--- src/rtl/mac_array_pkg.sv ---
// Shared types and sizing helpers for the mac_array matrix-vector engine.
package mac_array_pkg;

   typedef enum logic [1:0] {
      IDLE = 2'd0,
      RUN  = 2'd1,
      DONE = 2'd2
   } state_e;

   // Accumulator width needed to never overflow a full-length run.
   function automatic int unsigned acc_w_min(input int unsigned data_w,
                                             input int unsigned max_len);
      return 2 * data_w + $clog2(max_len);
   endfunction

endpackage

--- src/rtl/mac_lane.sv ---
// One multiply-accumulate lane: unsigned product added into an ACC_W accumulator,
// with a sticky overflow flag and optional clamp-at-all-ones.
module mac_lane #(
   parameter int unsigned DATA_W   = 8,
   parameter int unsigned ACC_W    = 24,
   parameter bit          SATURATE = 1'b1
) (
   input  logic              clk,
   input  logic              rst_n,
   input  logic              clr,
   input  logic              en,
   input  logic [DATA_W-1:0] a,
   input  logic [DATA_W-1:0] b,
   output logic [ACC_W-1:0]  acc,
   output logic              ovf
);

   localparam int unsigned PROD_W = 2 * DATA_W;
   localparam int unsigned SUM_W  = ACC_W + 1;

   logic [PROD_W-1:0] prod_c;
   logic [SUM_W-1:0]  sum_c;
   logic [ACC_W-1:0]  acc_d;
   logic              ovf_d;

   // Carry out of the widened sum marks an overflow on this beat.
   always_comb begin
      prod_c = PROD_W'(a) * PROD_W'(b);
      sum_c  = {1'b0, acc} + SUM_W'(prod_c);
      acc_d  = acc;
      ovf_d  = ovf;
      if (clr) begin
         acc_d = '0;
         ovf_d = 1'b0;
      end else if (en) begin
         if (sum_c[ACC_W]) begin
            ovf_d = 1'b1;
            acc_d = SATURATE ? '1 : sum_c[ACC_W-1:0];
         end else begin
            acc_d = sum_c[ACC_W-1:0];
         end
      end
   end

   always_ff @(posedge clk or negedge rst_n) begin
      if (!rst_n) begin
         acc <= '0;
         ovf <= 1'b0;
      end else begin
         acc <= acc_d;
         ovf <= ovf_d;
      end
   end

endmodule

--- src/rtl/mac_array.sv ---
// Multi-lane MAC engine: NUM_LANES dot products of length len over per-lane A
// streams and one broadcast B stream, consumed in lockstep.
module mac_array
   import mac_array_pkg::*;
#(
   parameter int unsigned NUM_LANES = 8,
   parameter int unsigned DATA_W    = 8,
   parameter int unsigned MAX_LEN   = 255,
   parameter int unsigned LEN_W     = $clog2(MAX_LEN + 1),
   parameter int unsigned ACC_W     = 24,
   parameter bit          SATURATE  = 1'b1
) (
   input  logic                          clk,
   input  logic                          rst_n,
   input  logic                          start,
   input  logic [LEN_W-1:0]              len,
   input  logic [NUM_LANES*DATA_W-1:0]   a_data,
   input  logic [NUM_LANES-1:0]          a_valid,
   output logic [NUM_LANES-1:0]          a_ready,
   input  logic [DATA_W-1:0]             b_data,
   input  logic                          b_valid,
   output logic                          b_ready,
   output logic                          busy,
   output logic                          done,
   output logic [NUM_LANES*ACC_W-1:0]    result,
   output logic [NUM_LANES-1:0]          overflow
);

   if (ACC_W < 2 * DATA_W) begin : g_accw_chk
      $error("mac_array: ACC_W (%0d) must be at least 2*DATA_W (%0d)", ACC_W, 2 * DATA_W);
   end

   state_e           state_q, state_d;
   logic [LEN_W-1:0] len_q;
   logic [LEN_W-1:0] cnt_q;
   logic             accept_c;
   logic             fire_c;

   // Next state; a beat fires only when B and every A lane are valid together.
   always_comb begin
      state_d  = state_q;
      accept_c = 1'b0;
      fire_c   = 1'b0;
      case (state_q)
         IDLE: begin
            if (start) begin
               accept_c = 1'b1;
               state_d  = (len == '0) ? DONE : RUN;
            end
         end
         RUN: begin
            fire_c = b_valid && (&a_valid);
            if (fire_c && (cnt_q == len_q - LEN_W'(1))) begin
               state_d = DONE;
            end
         end
         DONE:    state_d = IDLE;
         default: state_d = IDLE;
      endcase
   end

   always_ff @(posedge clk or negedge rst_n) begin
      if (!rst_n) begin
         state_q <= IDLE;
         len_q   <= '0;
         cnt_q   <= '0;
      end else begin
         state_q <= state_d;
         if (accept_c) begin
            len_q <= len;
            cnt_q <= '0;
         end else if (fire_c) begin
            cnt_q <= cnt_q + LEN_W'(1);
         end
      end
   end

   assign a_ready = {NUM_LANES{fire_c}};
   assign b_ready = fire_c;
   assign busy    = (state_q == RUN);
   assign done    = (state_q == DONE);

   for (genvar i = 0; i < NUM_LANES; i++) begin : g_lane
      mac_lane #(
         .DATA_W   (DATA_W),
         .ACC_W    (ACC_W),
         .SATURATE (SATURATE)
      ) u_lane (
         .clk   (clk),
         .rst_n (rst_n),
         .clr   (accept_c),
         .en    (fire_c),
         .a     (a_data[i*DATA_W +: DATA_W]),
         .b     (b_data),
         .acc   (result[i*ACC_W +: ACC_W]),
         .ovf   (overflow[i])
      );
   end

endmodule

--- config.mk ---
export PLATFORM = asap7
export DESIGN_NAME = mac_array
export DESIGN_NICKNAME = d
export VERILOG_FILES = /design/src/rtl/mac_array_pkg.sv /design/src/rtl/mac_lane.sv /design/src/rtl/mac_array.sv
export SDC_FILE = /design/constraint.sdc
export NUM_CORES = 2
export LEC_CHECK = 0
export BUFFER_PORTS_ARGS = -buffer_cell BUFx3_ASAP7_75t_R
export CORE_MARGIN = 1
export CORE_UTILIZATION = 40
export CORNER = TC
export CTS_CLUSTER_DIAMETER = 40
export DETAILED_ROUTE_END_ITERATION = 16
export PLACE_DENSITY_LB_ADDON = 0.1
export SKIP_LAST_GASP = 1
export SYNTH_ARGS = -nofsm -noshare
export SYNTH_HDL_FRONTEND = slang
export SYNTH_SLANG_ARGS = --single-unit
--- constraint.sdc ---
# times in ps, capacitances in fF
create_clock -name clk -period 1350 [get_ports clk]
set_clock_uncertainty 10 [all_clocks]
set_input_delay 270 -clock clk [delete_from_list [all_inputs] [get_ports clk]]
set_output_delay 270 -clock clk [all_outputs]
set_load 1 [all_outputs]
--- asap7_excerpts/config.mk ---
# Some lines of asap7/config.mk
# The design's config.mk overrides what is set with ?=.
export DONT_USE_CELLS          = *x1p*_ASAP7* *xp*_ASAP7*
export DONT_USE_CELLS          += SDF* ICG*
export IO_PLACER_H             ?= M4
export IO_PLACER_V             ?= M5
export PLACE_DENSITY ?= 0.60
export MIN_ROUTING_LAYER       ?= M2
export MIN_CLK_ROUTING_LAYER   ?= M4
export MAX_ROUTING_LAYER       ?= M7
--- asap7_excerpts/tech.lef ---
# Some lines of asap7/lef/asap7_tech_1x_201209.lef
LAYER M1
  TYPE ROUTING ;
  DIRECTION VERTICAL ;
  PITCH 0.036 ;
  WIDTH 0.018 ;
END M1
LAYER M2
  TYPE ROUTING ;
  DIRECTION HORIZONTAL ;
  WIDTH 0.018 ;
  PITCH 0.045 0.036 ;
END M2
LAYER M3
  TYPE ROUTING ;
  DIRECTION VERTICAL ;
  PITCH 0.036 ;
  WIDTH 0.018 ;
END M3
LAYER M4
  TYPE ROUTING ;
  DIRECTION HORIZONTAL ;
  PITCH 0.048 ;
  WIDTH 0.024 ;
END M4
LAYER M5
  TYPE ROUTING ;
  DIRECTION VERTICAL ;
  PITCH 0.048 ;
  WIDTH 0.024 ;
END M5
LAYER M6
  TYPE ROUTING ;
  DIRECTION HORIZONTAL ;
  PITCH 0.064 ;
  WIDTH 0.032 ;
END M6
LAYER M7
  TYPE ROUTING ;
  DIRECTION VERTICAL ;
  PITCH 0.064 ;
  WIDTH 0.032 ;
  TYPE ROUTING ;
  DIRECTION VERTICAL ;
END M7
# Some lines of asap7/lef/asap7sc7p5t_28_R_1x_220121a.lef
SITE asap7sc7p5t
  CLASS CORE ;
  SIZE 0.054 BY 0.270 ;
END asap7sc7p5t
--- asap7_excerpts/setRC.tcl ---
# Some lines of asap7/setRC.tcl
# Resistance in kohm and capacitance in fF, per um of wire. Final timing uses extracted values instead.
set_layer_rc -layer M2 -resistance 4.62311E-02 -capacitance 1.84542E-01
set_layer_rc -layer M3 -resistance 3.63251E-02 -capacitance 1.53955E-01
set_layer_rc -layer M4 -resistance 2.03083E-02 -capacitance 1.89434E-01
set_layer_rc -layer M5 -resistance 1.93005E-02 -capacitance 1.71593E-01
set_layer_rc -layer M6 -resistance 1.18619E-02 -capacitance 1.76146E-01
set_layer_rc -layer M7 -resistance 1.25311E-02 -capacitance 1.47030E-01
set_wire_rc -signal -resistance 3.23151E-02 -capacitance 1.73323E-01
set_wire_rc -clock -resistance 5.13971E-02 -capacitance 1.44549E-01
--- asap7_excerpts/cells.lib ---
/* Excerpt of the cell library that the flow read, with its values unchanged. It holds, for a
   selection of cell families, the type with the most instances after synthesis. Some cells of the
   worst setup path after layout are included. Delay tables are given for some arcs of that path. Of
   an arc's conditions, only those that set its delay on the path are kept. The other tables are
   samples, cut to their first index points. All files have the units and conditions of the first.
   Everything else is left out. */
/* asap7/lib/NLDM/asap7sc7p5t_AO_RVT_TT_nldm_211120.lib.gz */
library (asap7sc7p5t_AO_RVT_TT_nldm_211120) {
  delay_model : table_lookup;
  capacitive_load_unit (1,ff);
  leakage_power_unit : "1pW";
  time_unit : "1ps";
  voltage_unit : "1V";
  nom_temperature : 25;
  nom_voltage : 0.7;
  operating_conditions (PVT_0P7V_25C) {
    process : 1;
    temperature : 25;
    voltage : 0.7;
  }
  lu_table_template (delay_template_7x7_x1) {
    variable_1 : input_net_transition;
    variable_2 : total_output_net_capacitance;
  }
  cell (AO21x1_ASAP7_75t_R) {
    area : 0.08748;
    pin (Y) {
      direction : output;
      function : "(A1 * A2) + (B)";
      max_capacitance : 46.08;
      timing () {
        related_pin : "B";
        timing_sense : positive_unate;
        timing_type : combinational;
        when : "(!A1 * A2)";
        cell_fall (delay_template_7x7_x1) {
          index_1 ("5, 10, 20, 40, 80, 160, 320");
          index_2 ("0.72, 1.44, 2.88, 5.76, 11.52, 23.04, 46.08");
          values ( \
            "20.81, 23.8612, 29.1279, 38.7999, 57.5879, 94.9455, 169.559", \
            "22.0584, 25.1099, 30.3734, 40.0511, 58.8442, 96.2096, 170.819", \
            "24.6174, 27.6486, 32.9208, 42.6057, 61.4042, 98.7667, 173.379", \
            "28.9417, 32.0751, 37.433, 47.1668, 65.987, 103.329, 177.942", \
            "35.149, 38.4277, 43.9538, 53.8348, 72.8262, 110.203, 184.794", \
            "44.1108, 47.6239, 53.3742, 63.4855, 82.4563, 120.003, 194.66", \
            "57.3373, 61.3034, 67.5283, 77.9373, 96.9572, 134.506, 209.271" \
          );
        }
      }
    }
    pin (A1) {
      direction : input;
      capacitance : 0.556025;
    }
    pin (A2) {
      direction : input;
      capacitance : 0.57002;
    }
    pin (B) {
      direction : input;
      capacitance : 0.570737;
    }
  }
}
/* asap7/lib/NLDM/asap7sc7p5t_INVBUF_RVT_TT_nldm_220122.lib.gz */
library (asap7sc7p5t_INVBUF_RVT_TT_nldm_211120) {
  lu_table_template (delay_template_7x7_x1) {
    variable_1 : input_net_transition;
    variable_2 : total_output_net_capacitance;
  }
  cell (INVx1_ASAP7_75t_R) {
    area : 0.04374;
    leakage_power () {
      value : 51.1588;
    }
    pin (Y) {
      direction : output;
      function : "!A";
      max_capacitance : 46.08;
      timing () {
        related_pin : "A";
        timing_sense : negative_unate;
        timing_type : combinational;
        cell_rise (delay_template_7x7_x1) {
          index_1 ("5, 10, 20, 40, 80, 160, 320");
          index_2 ("0.72, 1.44, 2.88, 5.76, 11.52, 23.04, 46.08");
          values ( \
            "6.90715, 9.84125, 15.5755, 26.9756, 49.6911, 95.0852, 185.841", \
            "8.69936, 11.6159, 17.3129, 28.738, 51.4415, 96.774, 187.526", \
            "11.5932, 15.2686, 21.1646, 32.4575, 55.0418, 100.506, 191.151", \
            "15.6899, 20.6986, 28.2361, 39.9619, 62.513, 107.798, 198.791", \
            "21.0838, 28.1233, 38.7407, 54.3196, 77.9532, 123.03, 213.516", \
            "28.5652, 38.3047, 53.061, 74.7708, 106.1, 154.007, 243.749", \
            "38.8422, 52.0426, 72.259, 102.852, 146.785, 210.057, 305.864" \
          );
        }
      }
    }
    pin (A) {
      direction : input;
      capacitance : 0.619928;
    }
  }
}
/* asap7/lib/NLDM/asap7sc7p5t_SIMPLE_RVT_TT_nldm_211120.lib.gz */
library (asap7sc7p5t_SIMPLE_RVT_TT_nldm_211120) {
  lu_table_template (delay_template_7x7_x1) {
    variable_1 : input_net_transition;
    variable_2 : total_output_net_capacitance;
  }
  power_lut_template (power_template_7x7_x1) {
    variable_1 : input_transition_time;
    variable_2 : total_output_net_capacitance;
  }
  cell (AND2x2_ASAP7_75t_R) {
    area : 0.08748;
    leakage_power () {
      value : 149.786;
    }
    pin (Y) {
      direction : output;
      function : "(A * B)";
      max_capacitance : 92.16;
    }
    pin (A) {
      direction : input;
      capacitance : 0.483326;
    }
    pin (B) {
      direction : input;
      capacitance : 0.526322;
    }
  }
  cell (FAx1_ASAP7_75t_R) {
    area : 0.20412;
    leakage_power () {
      value : 212.189;
    }
    pin (CON) {
      direction : output;
      function : "(!A * !B) + (!A * !CI) + (!B * !CI)";
      max_capacitance : 46.08;
      internal_power () {
        related_pin : "CI";
        when : "(!A * B)";
        rise_power (power_template_7x7_x1) {
          index_1 ("5, 10, 20");
          index_2 ("0.72, 1.44, 2.88");
          values ( \
            "0.210659, 0.211477, 0.212252", \
            "0.209169, 0.209889, 0.210842", \
            "0.204622, 0.206806, 0.208157" \
          );
        }
      }
    }
    pin (SN) {
      direction : output;
      function : "(A * B * !CI) + (A * !B * CI) + (!A * B * CI) + (!A * !B * !CI)";
      max_capacitance : 46.08;
    }
    pin (A) {
      direction : input;
      capacitance : 1.82696;
    }
    pin (B) {
      direction : input;
      capacitance : 1.99671;
    }
    pin (CI) {
      direction : input;
      capacitance : 1.49446;
    }
  }
  cell (NAND2x1_ASAP7_75t_R) {
    area : 0.08748;
    leakage_power () {
      value : 91.2355;
    }
    pin (Y) {
      direction : output;
      function : "(!A) + (!B)";
      max_capacitance : 46.08;
    }
    pin (A) {
      direction : input;
      capacitance : 0.990183;
    }
    pin (B) {
      direction : input;
      capacitance : 0.990331;
    }
  }
  cell (NOR2x1_ASAP7_75t_R) {
    area : 0.08748;
    pin (Y) {
      direction : output;
      function : "(!A * !B)";
      max_capacitance : 46.08;
      timing () {
        related_pin : "B";
        timing_sense : negative_unate;
        timing_type : combinational;
        cell_rise (delay_template_7x7_x1) {
          index_1 ("5, 10, 20, 40, 80, 160, 320");
          index_2 ("0.72, 1.44, 2.88, 5.76, 11.52, 23.04, 46.08");
          values ( \
            "8.21993, 11.1629, 16.8677, 28.0452, 50.4656, 95.2178, 184.709", \
            "9.71345, 12.7294, 18.3724, 29.6078, 52.0548, 96.8005, 186.4", \
            "12.2779, 15.8252, 21.623, 32.8967, 55.2697, 99.886, 189.438", \
            "15.6756, 20.4139, 27.8606, 39.4473, 61.8779, 106.531, 195.971", \
            "19.9003, 26.358, 36.3008, 51.8688, 75.5422, 120.47, 208.914", \
            "25.2662, 33.8815, 47.4124, 68.0857, 99.8104, 147.629, 237.408", \
            "31.9081, 43.0836, 61.2083, 89.1961, 132.093, 195.567, 292.277" \
          );
        }
      }
    }
    pin (A) {
      direction : input;
      capacitance : 1.00136;
    }
    pin (B) {
      direction : input;
      capacitance : 1.01718;
    }
  }
  cell (XNOR2x2_ASAP7_75t_R) {
    area : 0.16038;
    leakage_power () {
      value : 236.537;
    }
    pin (Y) {
      direction : output;
      function : "(A * B) + (!A * !B)";
      max_capacitance : 92.16;
    }
    pin (A) {
      direction : input;
      capacitance : 0.972655;
    }
    pin (B) {
      direction : input;
      capacitance : 0.940348;
    }
  }
}
=== Cells and area after synthesis, for the excerpt's cell types ===
{| class="wikitable"
|+ Cells by type
! library cell !! count !! area of all instances (um2)
|-
| INVx1 || 670 || 29.306
|-
| AND2x2 || 396 || 34.642
|-
| FAx1 || 376 || 76.749
|-
| NAND2x1 || 346 || 30.268
|-
| XNOR2x2 || 323 || 51.803
|-
| AO21x1 || 174 || 15.222
|-
| NOR2x1 || 96 || 8.398
|-
| other types (41) || 1,491 || 221.587
|-
| total || 3,872 || 467.974
|}

=== Slew, load and delay along the final worst setup path ===
Loads are pin plus wire capacitance. Wire resistance can move a delay away from a plain table lookup.

* Path type: input to register
* Input arrival: 270.0 ps

{| class="wikitable"
|+ Arcs
! library cell !! arc !! edges !! wire delay to the input (ps) !! input transition (ps) !! load (fF) !! cell delay (ps) !! arrival at the output (ps)
|-
| BUFx3 || A -> Y || fall -> fall || 0.0 || 0.2 || 7.19 || 20.9 || 291.0
|-
| BUFx3 || A -> Y || fall -> fall || 2.9 || 24.6 || 35.34 || 47.8 || 341.7
|-
| NAND2x1 || A -> Y || fall -> rise || 32.7 || 134.9 || 1.88 || 47.4 || 421.8
|-
| FAx1 || A -> SN || rise -> fall || 0.1 || 49.6 || 1.92 || 72.2 || 494.1
|-
| FAx1 || A -> SN || fall -> fall || 0.1 || 61.8 || 0.72 || 51.8 || 546.0
|-
| INVx1 || A -> Y || fall -> rise || 0.0 || 33.5 || 2.09 || 22.1 || 568.1
|-
| FAx1 || B -> SN || rise -> fall || 0.1 || 26.8 || 0.74 || 43.7 || 611.9
|-
| INVx1 || A -> Y || fall -> rise || 0.0 || 27.2 || 2.09 || 20.1 || 632.0
|-
| FAx1 || B -> SN || rise -> fall || 0.2 || 25.2 || 5.11 || 122.0 || 754.1
|-
| OA211x2 || C -> Y || fall -> fall || 0.9 || 151.5 || 0.71 || 81.8 || 836.9
|-
| AO21x1 || B -> Y || fall -> fall || 0.1 || 17.4 || 1.56 || 27.4 || 864.3
|-
| AO211x2 || B -> Y || fall -> fall || 0.1 || 18.2 || 0.45 || 24.6 || 889.0
|-
| OA211x2 || C -> Y || fall -> fall || 0.0 || 7.3 || 3.38 || 42.8 || 931.8
|-
| OA31x2 || A2 -> Y || fall -> fall || 0.5 || 22.6 || 1.69 || 28.7 || 961.0
|-
| OA21x2 || A1 -> Y || fall -> fall || 0.2 || 14.4 || 2.13 || 27.8 || 989.1
|-
| OR4x1 || D -> Y || fall -> fall || 0.2 || 13.9 || 3.76 || 52.3 || 1,041.6
|-
| NOR2x1 || B -> Y || fall -> rise || 0.2 || 38.3 || 8.93 || 49.8 || 1,091.6
|-
| AO211x2 || B -> Y || rise -> rise || 1.7 || 87.4 || 0.61 || 43.1 || 1,136.5
|}

* Data arrival time: 1,136.5 ps
* Data required time: 1,409.8 ps
* Setup slack: 273.3 ps

==> metrics.md <==
| Metric | Value |
|---|---|
| Initial core utilization | around two fifths |
| Worst-margin pin slew | between 200 and 300 ps |
| Unrepaired setup endpoints after global routing | no |
| Commonest non-fill, non-tap cell in the layout | INVx1 |
| Sink of the worst hold path | g_lane[0].u_lane.ovf$_DFFE_PN0P_ |
| CTS tree | done |
| Outcome | complete, no violations |
| Leak pwr | between 400 and 500 nW |
| Initial drt markers | ~600 |
| Origin of the critical flop-to-flop path | g_lane[4].u_lane.acc[5]$_DFFE_PN0P_ |
| Clock root buffer | BUFx8 |
| Final Non-Filler Cells | between 4000 and 5000 |
| Synth cell types | between 40 and 50 |
| Total routed wirelength | approximately 12 mm |
| Port Buffers | 302 |
| Resize count post-CTS | 0 |
| M4 Use GR | ~1.8% |
| CP max-delay cell | FAx1 |
| Maximum vdd drop | slightly above 0.9 mV |
| Final antenna-violating net count | 0 |
| DR WL/cell | 2.59 µm |
| CP Capture Type | flop |
| Post-synth top area share | between 10% and 20% |
| Final Worst Setup Slack | ~270 ps |
| Startpoint Class | primary input |
| Total global-route track usage | approximately 11% |
| Hold path startpoint | g_lane[0].u_lane.ovf$_DFFE_PN0P_ |
| Top cells by area, synth | DFFASRHQNx1, FAx1, XNOR2x2 |
| Nets@finish | 4682 |
| Skew-Pair Late Insertion Delay | between 90 and 100 ps |
| Max_cap viols | 0 |
| Hold WC Path Type | reg -> reg |
| Power consumption | 0.00145 W |
| Syn Area/Cell | 0.121 µm² |
| Number of global-route vias before repair | just over 30000 |
| Slew Limit Fails | 0 |
| Multi-input logic area | around 340 µm² |
| Register area | between 80 and 90 µm² |
| Endpoints failing hold | 0 |
| Worst-path clk slew | approximately 14 ps |
| First-pass GRT wire length | 17.8 mm |
| CP Data Arrival Time | roughly 1100 ps |
| WP data required | between 1000 and 1500 ps |
| Fin crit share | 79.8% |
| Std cell rows | around 130 |
| Fin crit period | approximately 1100 ps |
| Synth Instances | ~3900 |
| GRT overflow | 0 |
| GPL Wtd Cong | ~0.57 |
| Most frequent cells in the layout | INVx1, AND2x2, FAx1 |
| CP Class | in -> reg |
| Sequential share of power | approximately 11% |
| Fraction of layout cells with a size suffix above 1 | around two fifths |
| Via Count | around 33000 |
| Die Span Y | about 36 µm |
| Final setup vio count | 0 |
| Psw | 0.000639 W |
| R2R setup slack | around 530 ps |
| Clock sink total | 218 |
| Total CTS buffers | 18 |
| Postcts setup bufs | 0 |
| Switching share of power | 44.0% |
| Post-Syn Area | ~470 µm² |
| Detailed Place HPWL | between 8 and 9 mm |
| Crit path largest cell delay | ~120 ps |
| Critical R2R Capture | g_lane[4].u_lane.acc[1]$_DFFE_PN0P_ |
| Slew HR | ~15% |
| Most used cell, CP | FAx1 |
| Post-CTS Hold Fix Bufs | 0 |
| Placed Cells | approximately 4500 |
| Chip Width | between 30 and 40 µm |
| Main synth FF type | DFFASRHQNx1 |
| FILL cells | between 6000 and 7000 |
| Post-synth top area cell | DFFASRHQNx1 |
| Core box area | approximately 0.0012 mm² |
| Largest net degree at the start of global routing | a little under 80 |
| FMAX | about 930 MHz |
| Vias/cell | between 7 and 8 |
| M2 GRT Util | between 20 and 30% |
| First-pass iteration count of the detailed router | 4 |
| Internal power | slightly above 0.0008 W |
| Power per cell area | between 2000 and 3000 mW/mm² |
| Crit Path Max Fanout | 35 |
| Worst R2R Path Depth | 16 |
| N_diodes | 0 |
| Pre-CTS setup slack | 193 ps |
| Final core occ | 43.6% |
| Total negative slack | 0 ps |
| FF+latch count, synth | about 220 |
| Synth async-reset ratio | 100% |
| Gr busiest metal | M2 |
| Yosys warning total | 1 |
| # IOs | ~300 |
| Residual DRC count | 0 |
| M3 Use GR | about a fifth |
| H-Tree Level Count | 1 |
| Logic pwr share | about three quarters |
| Synthesis-to-finish area growth | 8.24% |
| Hold path cells | 1 |
| Clk pwr share | a little over an eighth |
| Register area share after synthesis | about 18% |
| Die area | between 0.001 and 0.0015 mm² |
| Clock buffer depth | 3 |
| Critical-path cell list | BUFx3, BUFx3, NAND2x1, FAx1, FAx1, INVx1, FAx1, INVx1, FAx1, OA211x2, AO21x1, AO211x2, OA211x2, OA31x2, OA21x2, OR4x1, NOR2x1, AO211x2 |
synthesized netlist by cell type (all sizes together) (42+ instances only):
| cell | number |
|---|---|
| INV | 672 |
| AND2 | 396 |
| FA | 376 |
| NAND2 | 356 |
| XNOR2 | 327 |
| BUF | 228 |
| DFFASRHQN | 218 |
| AO21 | 174 |
| OA21 | 138 |
| OR3 | 136 |
| OR2 | 110 |
| MAJ | 99 |
| NOR2 | 96 |
| XOR2 | 94 |
| AND3 | 80 |
| AND4 | 48 |
| OA211 | 48 |
| OAI21 | 42 |
final cells by class:
cell class	instances	area share [%]
inverters	672	5.82
flip-flops and latches	218	16.3
well taps	316	1.82
clock buffers	26	1.34
multi-input cells	2753	66.8
clock inverters	5	0.141
repair buffers	333	5.85
tie cells	218	1.88
worst max-delay path: cells and delay by family:
kind	cells	cell delay, ps
buffers and inverters	4	111
AO/OA/AOI/OAI	7	276
adder cells (fa/ha/maj)	4	290
AND/OR/NAND/NOR	3	150
metal layers:
| layer | vias up | wire length (µm) |
|---|---|---|
| M1 | 11800 | - |
| M2 | 19800 | 4860 |
| M3 | 1608 | 5610 |
| M4 | 227 | 850 |
| M5 | 0 | 416 |
| M6 | 0 | 0 |
| M7 | - | 0 |
state kept, by name (all words and copies together), names as in the netlist:
register,flops
cnt_q,8
g_lane.u_lane.acc,192
g_lane.u_lane.ovf,8
len_q,8
state_q,2
through the flow:
stage	hold slack (ps)	instance area, µm²
CTS	47.2	507
detailed placement	47.7	499
finish	46.9	507
global route	50.0	507
floorplan	45.3	477
global placement	48.3	499
power groups by stage:
stage / Sequential [W] / Clock [W] / Combinational (W)
6_report: 0.000163 / 0.000191 / 0.00110
5_1_grt: 0.000164 / 0.000202 / 0.00116
4_1_cts: 0.000163 / 0.000195 / 0.00111
3_5_place_dp: 0.000165 / 0 / 0.00110
3_3_place_gp: 0.000166 / 0 / 0.00110
2_1_floorplan: 0.000160 / 0 / 0.00100
worst max path at each step:
| stage | start | to | slack (ps) | cells past startpoint |
|---|---|---|---|---|
| 3_5_place_dp | b_data[4] | g_lane[7].u_lane.acc[10]$_DFFE_PN0P_ | 193 | 18 |
| 6_report | b_data[4] | g_lane[7].u_lane.acc[21]$_DFFE_PN0P_ | 273 | 18 |
| 3_3_place_gp | b_data[1] | g_lane[7].u_lane.acc[21]$_DFFE_PN0P_ | 197 | 19 |
| 5_1_grt | b_data[4] | g_lane[7].u_lane.acc[21]$_DFFE_PN0P_ | 245 | 18 |
| 2_1_floorplan | b_data[1] | g_lane[4].u_lane.acc[10]$_DFFE_PN0P_ | 173 | 25 |
| 4_1_cts | b_data[4] | g_lane[7].u_lane.acc[21]$_DFFE_PN0P_ | 290 | 18 |
cell families after synthesis:
| family | synth area share [%] |
|---|---|
| other | 0.00935 |
| XOR/XNOR | 14.4 |
| AND/OR/NAND/NOR | 24.8 |
| flip-flops | 17.7 |
| adder cells (fa/ha/maj) | 19.2 |
| buffers and inverters | 9.99 |
| AO/OA/AOI/OAI | 14.0 |
Power figures use the tool's default switching activity.
